## src/rtl/obstacle_scheduler.sv

```systemverilog
// Ten-slot obstacle table: scrolls, retires and spawns obstacles once per frame tick
// while in play, then publishes the whole table to the renderer in one cycle.
module obstacle_scheduler #(
   parameter int          N_OBS        = 10,
   parameter int          SCREEN_W     = 640,
   parameter int          OBS_W        = 20,
   parameter int          OBS_H        = 40,
   parameter int          Y_BASE       = 60,
   parameter int          SPEED        = 4,
   parameter int          SPAWN_PERIOD = 60,
   parameter logic [1:0]  GM_PLAY      = 2'b01,
   parameter logic [15:0] LFSR_SEED    = 16'hACE1
) (
   input  logic                   clk,
   input  logic                   rst,
   input  logic                   frame_tick,
   input  logic [1:0]             gamemode,
   input  logic                   game_start,
   output logic [N_OBS-1:0][9:0]  obstacle_x_game_left,
   output logic [N_OBS-1:0][9:0]  obstacle_x_game_right,
   output logic [N_OBS-1:0][8:0]  obstacle_y_game_up,
   output logic [N_OBS-1:0][8:0]  obstacle_y_game_down,
   output logic [N_OBS-1:0]       obstacle_valid,
   output logic                   busy,
   output logic                   frame_done,
   output logic                   spawn_drop
);

   localparam int         IDX_W      = $clog2(N_OBS);
   localparam logic [9:0] SPEED_V    = 10'(SPEED);
   localparam logic [9:0] SPAWN_LAST = 10'(SPAWN_PERIOD - 1);
   localparam logic [9:0] SPAWN_XL   = 10'(SCREEN_W - OBS_W);
   localparam logic [9:0] SPAWN_XR   = 10'(SCREEN_W - 1);
   localparam logic [8:0] Y_BASE_V   = 9'(Y_BASE);
   localparam logic [8:0] OBS_H_M1   = 9'(OBS_H - 1);

   typedef enum logic [1:0] {IDLE, SCROLL, SPAWN, COMMIT} state_t;

   state_t                 state;
   logic [IDX_W-1:0]       idx;
   logic [9:0]             spawn_cnt;
   logic [15:0]            lfsr;
   logic [N_OBS-1:0][9:0]  sh_xl;
   logic [N_OBS-1:0][9:0]  sh_xr;
   logic [N_OBS-1:0][8:0]  sh_yu;
   logic [N_OBS-1:0][8:0]  sh_yd;
   logic [N_OBS-1:0]       sh_v;

   logic                   free_found;
   logic [IDX_W-1:0]       free_idx;
   logic [15:0]            lfsr_next;
   logic [8:0]             spawn_y;

   assign lfsr_next = {lfsr[14:0], lfsr[15] ^ lfsr[13] ^ lfsr[12] ^ lfsr[10]};
   assign spawn_y   = Y_BASE_V + {1'b0, lfsr[7:0]};
   assign busy      = (state != IDLE);

   // Lowest-index free slot: scan downward so the last hit is the lowest index.
   always_comb begin
      // NOTE: every always_comb output gets a default first, otherwise a latch is inferred.
      free_found = 1'b0;
      free_idx   = '0;
      for (int i = N_OBS - 1; i >= 0; i--) begin
         if (!sh_v[i]) begin
            free_found = 1'b1;
            free_idx   = IDX_W'(i);
         end
      end
   end

   always_ff @(posedge clk or posedge rst) begin
      // NOTE: the slot tables are reset because invalid slots must read back as zero.
      if (rst) begin
         state                 <= IDLE;
         idx                   <= '0;
         spawn_cnt             <= '0;
         lfsr                  <= LFSR_SEED;
         sh_xl                 <= '0;
         sh_xr                 <= '0;
         sh_yu                 <= '0;
         sh_yd                 <= '0;
         sh_v                  <= '0;
         obstacle_x_game_left  <= '0;
         obstacle_x_game_right <= '0;
         obstacle_y_game_up    <= '0;
         obstacle_y_game_down  <= '0;
         obstacle_valid        <= '0;
         frame_done            <= 1'b0;
         spawn_drop            <= 1'b0;
      end else begin
         // NOTE: sequential state uses non-blocking assignments only.
         frame_done <= 1'b0;
         spawn_drop <= 1'b0;
         if (game_start) begin
            state                 <= IDLE;
            idx                   <= '0;
            spawn_cnt             <= '0;
            lfsr                  <= LFSR_SEED;
            sh_xl                 <= '0;
            sh_xr                 <= '0;
            sh_yu                 <= '0;
            sh_yd                 <= '0;
            sh_v                  <= '0;
            obstacle_x_game_left  <= '0;
            obstacle_x_game_right <= '0;
            obstacle_y_game_up    <= '0;
            obstacle_y_game_down  <= '0;
            obstacle_valid        <= '0;
         end else begin
            case (state)
               IDLE: begin
                  if (frame_tick && gamemode == GM_PLAY) begin
                     state <= SCROLL;
                     idx   <= '0;
                  end
               end
               SCROLL: begin
                  if (sh_v[idx]) begin
                     if (sh_xr[idx] < SPEED_V) begin
                        sh_v[idx]  <= 1'b0;
                        sh_xl[idx] <= '0;
                        sh_xr[idx] <= '0;
                        sh_yu[idx] <= '0;
                        sh_yd[idx] <= '0;
                     end else begin
                        sh_xr[idx] <= sh_xr[idx] - SPEED_V;
                        sh_xl[idx] <= (sh_xl[idx] >= SPEED_V) ? sh_xl[idx] - SPEED_V : '0;
                     end
                  end
                  if (idx == IDX_W'(N_OBS - 1)) state <= SPAWN;
                  else                          idx   <= idx + IDX_W'(1);
               end
               SPAWN: begin
                  if (spawn_cnt == SPAWN_LAST) begin
                     spawn_cnt <= '0;
                     if (free_found) begin
                        sh_v[free_idx]  <= 1'b1;
                        sh_xl[free_idx] <= SPAWN_XL;
                        sh_xr[free_idx] <= SPAWN_XR;
                        sh_yu[free_idx] <= spawn_y;
                        sh_yd[free_idx] <= spawn_y + OBS_H_M1;
                        lfsr            <= lfsr_next;
                     end else begin
                        spawn_drop <= 1'b1;
                     end
                  end else begin
                     spawn_cnt <= spawn_cnt + 10'd1;
                  end
                  state <= COMMIT;
               end
               COMMIT: begin
                  obstacle_x_game_left  <= sh_xl;
                  obstacle_x_game_right <= sh_xr;
                  obstacle_y_game_up    <= sh_yu;
                  obstacle_y_game_down  <= sh_yd;
                  obstacle_valid        <= sh_v;
                  frame_done            <= 1'b1;
                  state                 <= IDLE;
               end
               default: state <= IDLE;
            endcase
         end
      end
   end

endmodule

```

## config.mk

```make
export PLATFORM = ihp-sg13g2
export DESIGN_NAME = obstacle_scheduler
export DESIGN_NICKNAME = d
export VERILOG_FILES = /design/src/rtl/obstacle_scheduler.sv
export SDC_FILE = /design/constraint.sdc
export NUM_CORES = 2
export LEC_CHECK = 0
export BUFFER_PORTS_ARGS = -buffer_cell sg13g2_buf_2
export CAP_MARGIN = 5
export CORE_ASPECT_RATIO = 1.75
export CORE_MARGIN = 18
export CORE_UTILIZATION = 52
export CTS_CLUSTER_DIAMETER = 120
export DETAILED_ROUTE_END_ITERATION = 10
export GPL_TIMING_DRIVEN = 0
export PLACE_DENSITY = 0.79
export SETUP_SLACK_MARGIN = 0.2
export SLEW_MARGIN = 5
export SYNTH_ARGS = -nofsm -noshare
export SYNTH_HDL_FRONTEND = slang
export SYNTH_SLANG_ARGS = --single-unit
```

## constraint.sdc

```tcl
create_clock -name clk -period 15.5 [get_ports clk]
set_clock_uncertainty 0.15 [all_clocks]
set_input_delay 2.325 -clock clk [delete_from_list [all_inputs] [get_ports clk]]
set_output_delay 2.325 -clock clk [all_outputs]
set_load 0.02 [all_outputs]
```

==> impl_results.md <==
- Clock latency on the worst-skew pair: 0.36 ns
- Die ar.: 0.152 mm²
- Final Setup Violations: 0
- Critical Path Fanout Max: 8
- Final nets: 4436
- Max-fanout violation count: 1
- Top cell type's share of synthesized area: 0.615
- Worst slew margin: 0.787
- Post-Route WL: 193000 µm
- CTS sink cnt: 814
- Register-to-register setup slack: 10.62 ns
- Setup Fix Bufs, Post-CTS: 0
- Clock-pin transition on the worst setup and hold timing paths: 0.03 ns
- Area Growth Syn to Fin: 19.0%
- TritonCTS Buffers: 119
- Layout cell share with drive strength beyond 1: 0.162
- RSZ-0062 raised after global routing: false
- Post-synth top flop: dfrbpq_1
- N_diodes: 0
- Port Buffers: 397
- Number of max-cap violations: 0
- H-Tree Depth: 4
- Final antenna-violating net count: 0
- Worst hold path type: flip-flop to flip-flop
- Post-Route Setup TNS: 0 ns
- Vias: 32577
- Crit share post-route: 0.315
- I/O pin count: 399
- Max-slew violations: 0
- Syn nets: 3524
- Maximum vdd drop: 1.51 mV
- Sequential area share after synthesis: 0.615
- Global-route wire length before repair: 269000 µm
- Metal2 wire length: 87700 µm
- Gr ovfl total: 0
- Register bit count reported by yosys: 814
- Gr usage total: 0.161
- Clk buf depth: 3
- CTS tree: built
- Syn Area/Cell: 18.4 µm²
- RR Endpoint: sh_yd[82]$_DFFE_PP0P_
- DR DRC count: 0
- Cell type with the largest total area after synthesis: dfrbpq_1
- CP startpoint kind: flip-flop
- Pin count of the biggest net entering global routing: 17
- Failing checks: fanout limit
- Worst-margin pin slew: 0.534 ns
- Cells after Synth: 3518
- Wirelength per Cell: 43.4 µm
- Initial antenna violation count: 3
- Commonest non-fill, non-tap cell in the layout: dfrbpq_1
- Setup crit end kind: flip-flop
- Pre-antenna DRT Iters: 5
- Cts hold-fix bufs: 0
- Metal4 routed WL: 32600 µm
- Final setup margin: 10.62 ns
- Post-CTS resize count: 0
- Metal3 Wirelength: 71800 µm
- Fill count: 5879
- Via density: 7.34
- Status: finished, violations left
- Synth top area cells: dfrbpq_1 (61%), a22oi_1 (7.3%), o21ai_1 (5.8%)
- HPWL after DPL: 155000 µm
- Row cnt: 123
- Most frequent cells in the layout: dfrbpq_1 (814), buf_1 (599), buf_2 (451)
- Critical path endpoint: sh_yd[82]$_DFFE_PP0P_
- R2R depth: 20
- Tapcell Cnt: 0
- DRT iter0 DRCs: 3985
- Power per cell area: 68.6 mW/mm²
- Starting density of the core: 0.524
- Fmax: 205 MHz
- Required @ worst endpoint: 15.57 ns
- Netlist cell types: 37
- Pleak: 3490 nW
- Mapped cell area: 0.0649 mm²
- Final hold viol count: 0
- CORE AREA: 0.124 mm²
- GPL Wtd Cong: 0.611
- Critical Path Source: idx[0]$_DFFE_PP0P_
- Die span in y: 503 µm
- Root Buffer: buf_16
- WP data arrival: 4.95 ns
- Crit Path Category: flip-flop to flip-flop
- Setup slack at placement: 10.39 ns
- Synth warn: 1
- FF-to-FF Start: idx[0]$_DFFE_PP0P_
- Min Tclk post-route: 4.88 ns
- Vias in the first global route: 30325
- DIE WIDTH: 303 µm
[cell type report]
type                    instances  area [µm²]  area share
multi-input cells            1898       18700       0.242
clock buffers                 129        5850      0.0758
repair buffers                791        6460      0.0837
clock inverters                 1        7.26   0.0000940
flip-flops and latches        814       39900       0.517
inverters                     448        2440      0.0316
plain buffers                 358        3830      0.0496
[how the worst min path moves through the flow]
stage	startpoint	to	slack, ns	depth (start not counted)
after global routing	sh_yu[2]$_DFFE_PP0P_	obstacle_y_game_up[2]$_DFFE_PP0P_	0.10	2
after detailed placement	sh_yu[37]$_DFFE_PP0P_	sh_yu[37]$_DFFE_PP0P_	0.13	2
after CTS	sh_yu[2]$_DFFE_PP0P_	obstacle_y_game_up[2]$_DFFE_PP0P_	0.12	2
after global placement	sh_yu[62]$_DFFE_PP0P_	sh_yu[62]$_DFFE_PP0P_	0.12	2
final	sh_yu[59]$_DFFE_PP0P_	sh_yu[59]$_DFFE_PP0P_	0.13	2
after floorplan	sh_yu[72]$_DFFE_PP0P_	sh_yu[72]$_DFFE_PP0P_	0.11	2
[Yosys cell counts (3+ instances only)]
| cell type | n |
|---|---|
| nor4_1 | 8 |
| buf_16 | 5 |
| buf_4 | 65 |
| or4_1 | 3 |
| nor2_2 | 5 |
| buf_2 | 54 |
| nand2_1 | 414 |
| nand3_1 | 38 |
| nor2_1 | 82 |
| buf_8 | 29 |
| and3_1 | 10 |
| mux2_1 | 52 |
| buf_1 | 205 |
| a22oi_1 | 438 |
| xor2_1 | 9 |
| nor3_1 | 38 |
| nand4_1 | 13 |
| nand3b_1 | 9 |
| and4_1 | 5 |
| mux4_1 | 14 |
| and2_1 | 42 |
| xnor2_1 | 19 |
| nand2_2 | 24 |
| nand2b_1 | 33 |
| a21o_1 | 28 |
| a21oi_1 | 122 |
| or2_1 | 14 |
| nor2b_1 | 20 |
| a221oi_1 | 38 |
| dfrbpq_1 | 814 |
| o21ai_1 | 412 |
| inv_1 | 447 |
[worst max-delay path: stages (launching register included)]
cell      delay (ns)
dfrbpq_1        0.19
buf_8           0.10
buf_8           0.08
buf_1           0.25
buf_4           0.22
buf_1           0.35
buf_8           0.18
buf_1           0.40
buf_8           0.20
buf_1           0.38
buf_2           0.25
buf_1           0.45
nand2_1         0.46
a22oi_1         0.24
nand2b_1        0.11
buf_4           0.11
buf_1           0.19
buf_8           0.14
buf_1           0.15
nand2_1         0.07
o21ai_1         0.06
[kinds of logic after synthesis]
logic type,share of synthesized area
mux,0.0228
simple gates,0.0973
xor+xnor,0.00627
flops,0.615
compound gates,0.162
buf+inv,0.0967
[state kept, by name (all words and copies together), names as in the netlist]
name and count:
frame_done 1, idx 4, lfsr 16, obstacle_valid 10, obstacle_x_game_left 100, obstacle_x_game_right 100, obstacle_y_game_down 90, obstacle_y_game_up 90
sh_v 10, sh_xl 100, sh_xr 100, sh_yd 90, sh_yu 90, spawn_cnt 10, spawn_drop 1, state 2
[metrics by stage]
step / total power (W) / hold WS (ns) / instance area (µm²) / cells / util
floorplan: 0.00327 / 0.113 / 64900 / 3518 / -
global placement: 0.00347 / 0.121 / 68500 / 3915 / 0.553
CTS: 0.00526 / 0.125 / 77200 / 4439 / 0.623
global route: 0.00537 / 0.105 / 77200 / 4439 / 0.623
detailed placement: 0.00346 / 0.125 / 71300 / 4309 / 0.576
finish: 0.00530 / 0.134 / 77200 / 4439 / 0.623
[layer usage]
metal,up-vias,part of all wire,GRT usage
Metal2,15488,0.45,0.406
Metal4,153,0.17,0.0564
Metal1,14424,-,-
Metal5,-,0.0042,0.000334
Metal3,2512,0.37,0.208
[report_power, final]
| group | switching (W) | internal (W) |
|---|---|---|
| logic | 0.000391 | 0.000164 |
| clock network | 0.000627 | 0.00121 |
| registers | 0.0000207 | 0.00288 |
Note: power is estimated with default switching activity, not from simulation.
